**config.mk**
```make
export PLATFORM = ihp-sg13g2
export DESIGN_NAME = pb_debounce_port
export DESIGN_NICKNAME = d
export VERILOG_FILES = /design/src/rtl/pb_debounce_port.sv
export SDC_FILE = /design/constraint.sdc
export NUM_CORES = 1
export LEC_CHECK = 0
export ABC_CLOCK_PERIOD_IN_PS = 1850
export BUFFER_PORTS_ARGS = -buffer_cell sg13g2_buf_2
export CORE_ASPECT_RATIO = 1.1
export CORE_MARGIN = 30
export CORE_UTILIZATION = 25
export DETAILED_ROUTE_END_ITERATION = 10
export GPL_TIMING_DRIVEN = 0
export SYNTH_ARGS = -nofsm -noshare
export SYNTH_HDL_FRONTEND = slang
export SYNTH_SLANG_ARGS = --single-unit
```
**constraint.sdc**
```tcl
create_clock -name clk -period 1.85 [get_ports clk]
set_input_delay 0.185 -clock clk [delete_from_list [all_inputs] [get_ports clk]]
set_output_delay 0.185 -clock clk [all_outputs]
set_load 0.02 [all_outputs]
```
**src/rtl/pb_debounce_port.sv**
```systemverilog
// Push-button synchroniser/debouncer with sticky press/release flags and a button-0 press counter, packed into a 32-bit CPU input word.
// Latency: an accepted level change appears on port_in DEBOUNCE_CYCLES+2 edges after the raw pin settles; a flag clear takes effect on the sampling edge.
// Backpressure: none; the CPU reads port_in at will and event_clr clears flags at any time, with a coincident set taking priority.
//
// Ports:
//   clk        system clock (PLL output)
//   reset      synchronous, active-high reset
//   pb_n       raw asynchronous buttons, active-low
//   event_clr  per-button clear for the press/release flags
//   port_in    packed status: [NUM_BTN-1:0] stable, [8+:NUM_BTN] press flags,
//              [16+:NUM_BTN] release flags, [31:24] button-0 press count
//
// Optional feature macro: PB_DEBOUNCE_RELEASE_EVENT_EN builds the release
// flags; without it port_in[23:16] is constant zero.

module pb_debounce_port #(
  parameter int NUM_BTN         = 4,
  parameter int DEBOUNCE_CYCLES = 50000,
  parameter int CNT_WIDTH       = 16
) (
  input  logic               clk,
  input  logic               reset,
  input  logic [NUM_BTN-1:0] pb_n,
  input  logic [NUM_BTN-1:0] event_clr,
  output logic [31:0]        port_in
);

  localparam logic [CNT_WIDTH-1:0] CNT_MAX = CNT_WIDTH'(DEBOUNCE_CYCLES - 1);
  localparam logic [CNT_WIDTH-1:0] CNT_ONE = CNT_WIDTH'(1);

  logic [NUM_BTN-1:0]   r_s1;
  logic [NUM_BTN-1:0]   r_s2;
  logic [NUM_BTN-1:0]   r_stable;
  logic [CNT_WIDTH-1:0] r_cnt [NUM_BTN];
  logic [NUM_BTN-1:0]   r_press_evt;
  logic [7:0]           r_press_cnt;

  logic [NUM_BTN-1:0]   w_accept;
  logic [NUM_BTN-1:0]   w_press;
  logic [31:0]          w_port;

  // A button is accepted when its synchronised level has disagreed with the
  // accepted level for the full qualification window.
  always_comb begin
    w_accept = '0;
    for (int i = 0; i < NUM_BTN; i++) begin
      w_accept[i] = (r_s2[i] != r_stable[i]) && (r_cnt[i] == CNT_MAX);
    end
  end

  assign w_press = w_accept & r_s2;

  always_ff @(posedge clk) begin
    if (reset) begin
      r_s1        <= '0;
      r_s2        <= '0;
      r_stable    <= '0;
      r_press_evt <= '0;
      r_press_cnt <= '0;
      for (int i = 0; i < NUM_BTN; i++) begin
        r_cnt[i] <= '0;
      end
    end else begin
      r_s1 <= ~pb_n;
      r_s2 <= r_s1;
      for (int i = 0; i < NUM_BTN; i++) begin
        // Any sample agreeing with the accepted level restarts qualification,
        // so bounces shorter than the window never reach r_stable.
        if (r_s2[i] == r_stable[i]) begin
          r_cnt[i] <= '0;
        end else if (w_accept[i]) begin
          r_stable[i] <= r_s2[i];
          r_cnt[i]    <= '0;
        end else begin
          r_cnt[i] <= r_cnt[i] + CNT_ONE;
        end
      end
      // Set beats clear so a press landing on a clear edge is not lost.
      r_press_evt <= (r_press_evt & ~event_clr) | w_press;
      if (w_press[0]) begin
        r_press_cnt <= r_press_cnt + 8'd1;
      end
    end
  end

`ifdef PB_DEBOUNCE_RELEASE_EVENT_EN
  logic [NUM_BTN-1:0] r_rel_evt;
  logic [NUM_BTN-1:0] w_release;

  assign w_release = w_accept & ~r_s2;

  always_ff @(posedge clk) begin
    if (reset) begin
      r_rel_evt <= '0;
    end else begin
      r_rel_evt <= (r_rel_evt & ~event_clr) | w_release;
    end
  end
`endif

  always_comb begin
    w_port                = '0;
    w_port[NUM_BTN-1:0]   = r_stable;
    w_port[8 +: NUM_BTN]  = r_press_evt;
`ifdef PB_DEBOUNCE_RELEASE_EVENT_EN
    w_port[16 +: NUM_BTN] = r_rel_evt;
`endif
    w_port[31:24]         = r_press_cnt;
  end

  assign port_in = w_port;

endmodule

```
==> results of run 1 <==
stage by stage:
step                setup slack, ps  hold slack [ps]  area (sq um)  utilization  std cells
CTS                             283             29.7         10300        0.312        650
detailed placement              236              249          9450        0.287        623
global placement                459              251          9360        0.284        610
floorplan                       689              241          9140            -        586
global route                    170             17.0         10300        0.312        650
finish                          304             32.7         10300        0.312        650
power by group:
group | internal, mW | switching [mW] | total [mW]
combinational | 0.0315 | 0.0640 | 0.0956
sequential | 2.59 | 0.00389 | 2.59
clock | 1.31 | 0.591 | 1.90
worst paths after layout:
path | startpoint | endpoint | slack [ps] | depth (start not counted)
worst max-delay path | r_cnt[0][8] | r_cnt[0][13] | 300 | 10
worst min-delay path | pb_n[2] | r_s1[2] | 30 | 2
worst max register to register | r_cnt[0][8] | r_cnt[0][13] | 300 | 10
worst min register to register | r_s1[2] | r_s2[2] | 260 | 1
layout by cell type, fill, tap and decap left out, types with 5 or more instances in the layout:
cell / synthesis / layout
dfrbpq_1: 88 / 88
tiehi: 1 / 88
nor2_1: 82 / 82
xnor2_1: 46 / 46
buf_1: 30 / 43
buf_2: 10 / 34
nand4_1: 25 / 25
inv_1: 17 / 25
nor4_1: 20 / 20
nand2_1: 20 / 20
nand3_1: 17 / 17
buf_16: 1 / 17
xor2_1: 16 / 16
nor2b_1: 16 / 16
nor3_1: 16 / 16
tielo: 1 / 16
nor2_2: 10 / 10
o21ai_1: 9 / 9
mux2_1: 9 / 9
buf_8: 6 / 7
a21oi_1: 7 / 7
or4_1: 6 / 6
and2_1: 6 / 6
and4_1: 6 / 6
nand2b_1: 5 / 5
registers in the layout, summed over array words and instances, names as in the netlist:
name         flops
r_s2             4
r_press_evt      4
r_stable         4
r_press_cnt      8
r_s1             4
r_cnt           64
logic make-up after synthesis:
| kind of cell | Yosys count |
|---|---|
| simple gates | 238 |
| other cells | 2 |
| xor+xnor | 62 |
| compound gates | 17 |
| flops | 88 |
| buf+inv | 68 |
| mux | 9 |
repair_timing:
action	in CTS	in global routing
hold buffers	2	0
endpoints found under the hold margin	2	0
resized for setup	0	0
area by class of cell:
type	count	area, sq um
clock inverters	8	43.5
fillers	2195	22700
multi-input cells	326	3430
tie cells	104	755
flip-flops and latches	88	4310
inverters	17	92.5
repair buffers	39	345
clock buffers	17	749
plain buffers	51	553
per-layer routing:
| metal | share of wire | global-route usage | wire (um) |
|---|---|---|---|
| Metal5 | 0 | 0 | 0 |
| Metal4 | 0.011 | 0 | 142 |
| Metal3 | 0.37 | 0.0418 | 4740 |
| Metal2 | 0.62 | 0.0851 | 8060 |
==> results by group, run 1 <==
Synth
  • Count of cell types in the netlist: 31
  • Yosys top cell by area: dfrbpq_1
  • Synth cell count leaders: 88 x dfrbpq_1, 82 x nor2_1, 46 x xnor2_1
  • Largest family of logic cells by synthesized area: simple AND/OR/NAND/NOR gates
  • XOR/XNOR share of the synthesized area: 0.107
  • Seq/Total Area, Yosys: 0.513
  • Cells after Synth: 484
  • Simple-gate area share of the yosys netlist: 0.263
  • Compound-Gate Fraction of Synth Area: 0.0188
  • Area share of the largest cell type after synthesis: 0.513
  • Mapped Avg Cell Area: 17.3 sq um
  • Most common cell in the netlist: dfrbpq_1
  • #FFs+latches synth: 88
  • Synth Flop Type: dfrbpq_1
  • Top cells by area in the synthesized netlist: dfrbpq_1 51%, xnor2_1 8.0%, nor2_1 7.1%
  • Post-synthesis instance area: 8400 sq um
  • Yosys warns: 1
  • Mux contribution to synthesized area: 0.0194

Clocking
  • Worst-Skew Late Latency: 300 ps
  • Clock Root Buffer: buf_8
  • Post-CTS Setup Bufs: 0
  • CTS tree: done
  • Reg clk slew, reported paths: 30 ps
  • CTS max path bufs: 2
  • Sink Count: 88
  • H-tree levels: 4
  • CTS buffer count: 17

Drt
  • Via count: 3309
  • DR pass1 iterations: 4
  • 1st-iter DRT viols: 145
  • Post-DRT Antenna Nets: 0
  • WL/cell: 19.9 um
  • Vias per Instance: 5.09
  • # DRC: 0
  • Final wirelength: 12900 um

Timing
  • Setup-failing EPs final: 0
  • Clock Skew: 7.45 ps
  • Fin. Hold Viols: 0
  • Fmax: 647 MHz
  • Max-fanout violation count: 1
  • Slew Limit Fails: 0
  • Setup_tns: 0 ps
  • Relative slew slack: 0.850
  • RSZ-0062 raised after global routing: no
  • Tcrit/Tclk final: 0.836
  • Least-Margin Pin Slew: roughly 380 ps
  • Tmin final: 1550 ps

Floorplanning
  • Tap Cells: 0
  • Die area: 59200 sq um
  • Die Y: 252 um
  • Num rows: 50
  • Die Wd: between 200 and 250 um
  • Io pins: 42
  • Core Area: 32900 sq um
  • Initial Util: 0.255

Critical path
  • Critical Path Source Type: register
  • Slowest stage cell, crit path: buf_1
  • Bufs and invs on worst path: 6
  • CP top delay family: buffers and inverters
  • Critical path peak fanout: 8
  • CP cell instances: buf_2, buf_1, and2_1, nand4_1, buf_2, o21ai_1, buf_4, buf_16, buf_1, nor2_2
  • Slowest stage delay, CP: 220 ps
  • WS Path Type: register to register
  • CP required: 2020 ps
  • CP Capture Type: register
  • Arrival time worst endpoint: 1720 ps

Run status
  • Run status: finished, violations left
  • Violated checks: fanout limit

Finish
  • Final nets: between 600 and 700
  • Layout cell share with drive strength beyond 1: 0.117
  • Layout area overhead: 22.4%
  • # diodes: 0

Place
  • DP HPWL: 9940 um
  • Input/output buffers: 24
  • Gp weighted congestion: 0.461

Power and ir drop
  • PwrDens: 446 nW/um^2
  • VDD IR max: approximately 3500 uV
  • P_leak: 1460 nW
  • Total power: 4.58 mW

Global routing
  • First-pass GRT wire length: 21300 um
  • Vias in the first global route: 3441
  • GR Overflow Total: 0
  • Overall Global Routing Usage: 0.0306
  • Initial antenna violation count: 0
  • Largest net degree at the start of global routing: 17

Run
  • Max cap viols: 0

Hold path
  • Hold/Removal Path Class: primary input to register
No activity file was read; power rests on OpenSTA's default activity.
==> run 2, diff against run 1 <==
Settings changed: ABC_CLOCK_PERIOD_IN_PS 1850 to 1300.
Clock period 1.85 ns to 1.3 ns, I/O delays scaled along.
==> run 2 against run 1 <==
The run still ends with fanout limit unresolved. Via count increased by 4.6%. Combinational power increased by 57%. Hold slack got worse by 6.3 ps. Cell count increased by 4.9%. Fmax increased by 23%. Clock skew about the same. Critical path depth unchanged. Register-to-register slack got worse by 260 ps. First-iteration DRC count increased by 10%. Global-route usage increased by 0.053 points. Clock power increased by 42%. Final area increased by 4.7%.
==> results by group, run 2 (synthesized netlist as in run 1, its figures left out) <==
Clocking
  • Worst-Skew Late Latency: 300 ps (about the same)
  • CTS max path bufs: 2 (unchanged)
  • CTS tree: done
  • Sink Count: 88 (unchanged)
  • H-tree levels: 4 (unchanged)
  • Clock Root Buffer: buf_8
  • CTS buffer count: 17 (unchanged)
  • Reg clk slew, reported paths: 30 ps (about the same)

Timing
  • Max-fanout violation count: 1 (unchanged)
  • Tmin final: 1260 ps (-290 ps)
  • Fin. Hold Viols: 0 (unchanged)
  • Setup-failing EPs final: 0 (unchanged)
  • RSZ-0062 raised after global routing: yes
  • Final hold slack: 26.4 ps (-6.27 ps)
  • Slew Limit Fails: 0 (unchanged)
  • Fmax: 796 MHz (+23%)
  • Setup_tns: 0 ps (unchanged)
  • Slack of the critical path: 44.1 ps (-260 ps)
  • Least-Margin Pin Slew: 286 ps (-89.3 ps)
  • Relative slew slack: 0.886 (+0.0356)
  • Clock Skew: 7.25 ps (-0.202 ps)
  • Tcrit/Tclk final: 0.966 (+0.130)

Place
  • Setup WS pre-CTS: -259 ps (-495 ps)
  • Cell Count Post-Placement: 623 (unchanged)
  • Input/output buffers: 24 (unchanged)
  • DP HPWL: 9940 um (unchanged)
  • Placed cell areas: 9450 sq um (unchanged)
  • Gp weighted congestion: 0.461 (unchanged)

Run
  • Max cap viols: 0 (unchanged)

Critical path
  • CP Capture Type: register
  • Slowest stage cell, crit path: or4_1
  • Critical path peak fanout: 8 (unchanged)
  • CP cell instances: nand4_1, buf_4, buf_4, or4_1, buf_1, buf_1, buf_1, buf_1, o21ai_1, a21oi_1
  • Slowest stage delay, CP: 200 ps (-20 ps)
  • CP required: 1470 ps (-550 ps)
  • Worst R2R End: r_stable[3]
  • Worst Reg-to-Reg Cells: 10 (unchanged)
  • Reg2reg start: r_cnt[3][1]
  • FF-to-FF setup slack: 40 ps (-260 ps)
  • Critical Path Source Type: register
  • WS Path Type: register to register
  • Arrival time worst endpoint: 1420 ps (-300 ps)
  • Crit path top cell by count: buf_1

Power and ir drop
  • PwrDens: 608 nW/um^2 (+36%)
  • P_leak: 1430 nW (-1.6%)
  • VDD IR max: 5310 uV (+53%)
  • Total power: 6.54 mW (+43%)

Drt
  • Final wirelength: 13700 um (+5.5%)
  • Post-DRT Antenna Nets: 0 (unchanged)
  • # DRC: 0 (unchanged)
  • Via count: 3461 (+4.6%)
  • Wire length on Metal3: 4950 um (+4.4%)
  • Metal4 WL: 231 um (+63%)
  • DR pass1 iterations: 4 (unchanged)
  • Top layer in use: Metal5
  • Vias per Instance: 5.07 (-0.31%)
  • WL/cell: 20.0 um (+0.58%)
  • Metal2 wire length: 8470 um (+5.1%)
  • 1st-iter DRT viols: 160 (+10%)

Floorplanning
  • Num rows: 50 (unchanged)
  • Core Area: 32900 sq um (unchanged)
  • Die Y: 252 um (unchanged)
  • Tap Cells: 0 (unchanged)
  • Die Wd: 235 um (unchanged)
  • Io pins: 42 (unchanged)
  • Initial Util: 0.255 (unchanged)
  • Die area: 59200 sq um (unchanged)

Run status
  • Violated checks: fanout limit
  • Run status: finished, violations left

Finish
  • Most common cell after layout, fill and taps aside: tiehi
  • Reg with most FFs: r_cnt
  • Commonest cells after routing, fill and taps aside: 88 x tiehi, 81 x nor2_1, 79 x dfrbpq_1, 60 x buf_1, 46 x xnor2_1
  • # diodes: 0 (unchanged)
  • Layout cell share with drive strength beyond 1: 0.155 (+0.0385)
  • Max reg flops: 64 (unchanged)
  • Non-Filler Instances: 682 (+4.9%)
  • Largest regs: r_cnt (64), r_press_cnt (8)
  • Post-route cell area: 10800 sq um (+4.7%)
  • Layout area overhead: 28.1%
  • Final nets: 686 (+4.9%)
  • Final core utilization: 0.327 (+0.0147)

Global routing
  • Vias in the first global route: 3500 (+1.7%)
  • Largest net degree at the start of global routing: 17 (unchanged)
  • Overall Global Routing Usage: 0.0312 (+0.000532)
  • Initial antenna violation count: 0 (unchanged)
  • GR Overflow Total: 0 (unchanged)
  • First-pass GRT wire length: 21700 um (+1.8%)

Hold path
  • Hold/Removal Path Class: primary input to register
  • Worst Min Path Start: event_clr[1]
  • Hold path endpoint: r_press_evt[1]
  • Hold path depth: 3 (+1)
run 2: cell count changes in the layout (fill, tap and decap cells not counted), moves of 6 or more:
cell	delta
nor4_1	-7
nor4_2	+7
buf_1	+17
dfrbpq_2	+9
buf_4	+6
dfrbpq_1	-9
run 2: final cells by class:
class | count | area [sq um]
fill | 2170 | 22200
inverter | 17 | 92.5
sequential | 88 | 4330
clock buffer | 17 | 749
tie | 104 | 755
buffer | 48 | 524
clock inverter | 8 | 43.5
multi-input combinational | 326 | 3510
timing repair buffer | 74 | 760
run 2: worst max-delay path by stage:
stage / from / end / slack, ps
5_1_grt: r_cnt[2][0] / r_cnt[2][9] / -30
3_3_place_gp: reset / r_s1[1] / -40
4_1_cts: r_cnt[3][0] / r_cnt[3][11] / 2
2_1_floorplan: r_cnt[0][0] / r_cnt[0][13] / 140
6_report: r_cnt[3][1] / r_stable[3] / 40
3_5_place_dp: reset / r_s1[1] / -260
run 2: critical path: cells and delay by family, from the launching register on:
kind	cells	cell delay (ps)
flops	1	190
simple gates	2	320
buf+inv	6	480
compound gates	2	150
run 2: timing repair:
action	in CTS	in global routing
hold endpoints to repair	4	0
setup buffers	9	24
pin swaps	5	10
hold buffers	4	0
setup endpoints to repair	37	61
resized for setup	19	27
run 2: per-layer routing:
metal,vias to the layer above,GRT usage
Metal1,1959,-
Metal2,1443,0.0863
Metal3,57,0.0428
Metal4,2,0
Metal5,-,0
run 2: power by group:
group	switching [mW]	internal (mW)
Sequential	0.00605	3.68
Clock	0.844	1.86
Combinational	0.0940	0.0560
Total	0.944	5.60
==> run 3, diff against run 2 <==
Settings changed: BUFFER_PORTS_ARGS -buffer_cell sg13g2_buf_2 to -buffer_cell sg13g2_buf_4.
==> run 3 against run 2 <==
The run still ends with fanout limit unresolved. Register-to-register slack is essentially flat. Flip-flop and latch count is the same. Final area grew 1.1%. Routed wire length grew 1.2%. Non-clock buffer count shrank 9. Fmax grew 1.2%. Clock-buffer cell count is the same. Hold slack gained 12 ps. Core utilization grew 0.36 points. Critical endpoint is now r_cnt[0][15].
==> results by group, run 3 (synthesized netlist as in run 1, its figures left out) <==
Run status
  • Run status: finished, violations left
  • Violated checks: fanout limit

Finish
  • Layout cell share with drive strength beyond 1: 0.160 (+0.00505)
  • FILL cells: 2160 (-0.46%)
  • Final core utilization: 0.330 (+0.00358)
  • # diodes: 0 (unchanged)
  • Max reg flops: 64 (unchanged)
  • Final nets: 677 (-1.3%)
  • Reg with most FFs: r_cnt
  • Largest regs: r_cnt (64), r_press_cnt (8)
  • Layout area overhead: 29.5%
  • Most common cell after layout, fill and taps aside: tiehi
  • Register area: 4330 sq um (about the same)
  • Commonest cells after routing, fill and taps aside: 88 x tiehi, 81 x nor2_1, 77 x dfrbpq_1, 52 x buf_1, 46 x xnor2_1
  • Multi-input logic area: 3520 sq um (+0.31%)

Hold path
  • Hold/Removal Path Class: primary input to register

Drt
  • DR pass1 iterations: 4 (unchanged)
  • WL/cell: 20.5 um (+2.6%)
  • Metal4 WL: 533 um (+130%)
  • Post-DRT Antenna Nets: 0 (unchanged)
  • Vias per Instance: 5.07 (-0.16%)
  • Top layer in use: Metal4
  • # DRC: 0 (unchanged)
  • 1st-iter DRT viols: 139 (-13%)
  • Wire length on Metal3: 5080 um (+2.6%)
  • Final wirelength: 13800 um (+1.2%)
  • Via count: 3410 (-1.5%)
  • Metal2 wire length: 8210 um (-3.1%)

Floorplanning
  • Tap Cells: 0 (unchanged)
  • Initial Util: 0.255 (unchanged)
  • Num rows: 50 (unchanged)
  • Die Wd: 235 um (unchanged)
  • Io pins: 42 (unchanged)
  • Die area: 59200 sq um (unchanged)
  • Die Y: 252 um (unchanged)
  • Core Area: 32900 sq um (unchanged)

Global routing
  • First-pass GRT wire length: 21700 um (+0.30%)
  • Overall Global Routing Usage: 0.0315 (+0.000290)
  • GR Overflow Total: 0 (unchanged)
  • Initial antenna violation count: 0 (unchanged)
  • Vias in the first global route: 3475 (-0.71%)
  • Largest net degree at the start of global routing: 17 (unchanged)

Timing
  • Tmin final: 1240 ps (-14.5 ps)
  • Fin. Hold Viols: 0 (unchanged)
  • Fmax: 806 MHz (+1.2%)
  • Slew Limit Fails: 0 (unchanged)
  • Relative slew slack: 0.894 (+0.00856)
  • Tcrit/Tclk final: 0.955 (-0.0112)
  • Clock Skew: 10.9 ps (+3.65 ps)
  • Max-fanout violation count: 1 (unchanged)
  • Setup-failing EPs final: 0 (unchanged)
  • Least-Margin Pin Slew: 265 ps (-21.5 ps)

Place
  • Gp weighted congestion: 0.462 (about the same)
  • Input/output buffers: 24 (unchanged)
  • DP HPWL: 10100 um (+1.9%)

Critical path
  • Critical Path Source Type: register
  • Critical path peak fanout: 8 (unchanged)
  • CP required: 1480 ps (about the same)
  • CP Capture Type: register
  • Arrival time worst endpoint: 1420 ps (about the same)
  • WS Path Type: register to register

Power and ir drop
  • VDD IR max: 9070 uV (+71%)
  • Total power: 6.55 mW (+0.14%)
  • PwrDens: 602 nW/um^2 (-0.95%)
  • P_leak: 1430 nW (-0.42%)

Clocking
  • Clock Root Buffer: buf_8
  • CTS max path bufs: 2 (unchanged)
  • Reg clk slew, reported paths: 30 ps (about the same)
  • Sink Count: 88 (unchanged)
  • CTS buffer count: 17 (unchanged)
  • CTS tree: done
  • Worst-Skew Late Latency: 300 ps (about the same)
  • H-tree levels: 4 (unchanged)

Run
  • Max cap viols: 0 (unchanged)
[run 3: changes by cell type in the layout (fill, tap and decap cells not counted), sizes merged]
cell  previous run  this run
buf            135       126
[run 3: worst paths after layout]
kind | start | endpoint | slack [ps] | cells after the start
max | r_cnt[0][1] | r_cnt[0][15] | 60 | 9
min | event_clr[1] | r_press_evt[1] | 40 | 3
max reg2reg | r_cnt[0][1] | r_cnt[0][15] | 60 | 9
min reg2reg | r_s1[2] | r_s2[2] | 250 | 1
[run 3: through the flow]
stage / setup TNS (ps) / area, sq um / cells / hold WS, ps / setup WS (ps)
after global placement: -4.27 / 9490 / 610 / 252 / -4.27
final: 0 / 10900 / 673 / 38.3 / 58.6
after CTS: 0 / 10600 / 662 / 25.1 / 3.32
after global routing: -12.3 / 10900 / 673 / 22.2 / -12.3
after floorplan: 0 / 9140 / 586 / 186 / 139
after detailed placement: -7520 / 9580 / 623 / 254 / -234
[run 3: report_power, final]
part	total (mW)	internal [mW]	switching [mW]
Combinational	0.154	0.0609	0.0931
Clock	2.71	1.86	0.849
Sequential	3.69	3.68	0.00522
[run 3: repair_timing]
action,4_1_cts,5_1_grt
setup buffers,10,15
hold buffers,4,0
gates cloned,0,0
endpoints found under the hold margin,4,0
pin swaps,3,11
gates resized for setup,22,28
endpoints found under the setup margin,37,62
[run 3: cell type report]
class | instances | share of cell area
buffer | 47 | 0.0465
clock buffer | 17 | 0.0689
clock inverter | 8 | 0.00400
inverter | 17 | 0.00851
multi-input combinational | 326 | 0.323
sequential | 88 | 0.398
tie | 104 | 0.0694
timing repair buffer | 66 | 0.0811
[run 3: per-layer routing]
metal   vias up  track usage
Metal5        -            0
Metal4        0     0.000506
Metal3       41       0.0442
Metal2     1433       0.0854
Metal1     1936            -
[run 3: critical path, stage by stage, from the launching register on]
cell and delay (ps):
dfrbpq_2 200, and4_1 180, buf_8 90, nand4_1 130, buf_4 120, o21ai_1 100, buf_4 130, buf_16 80
buf_16 70, nor2_2 30
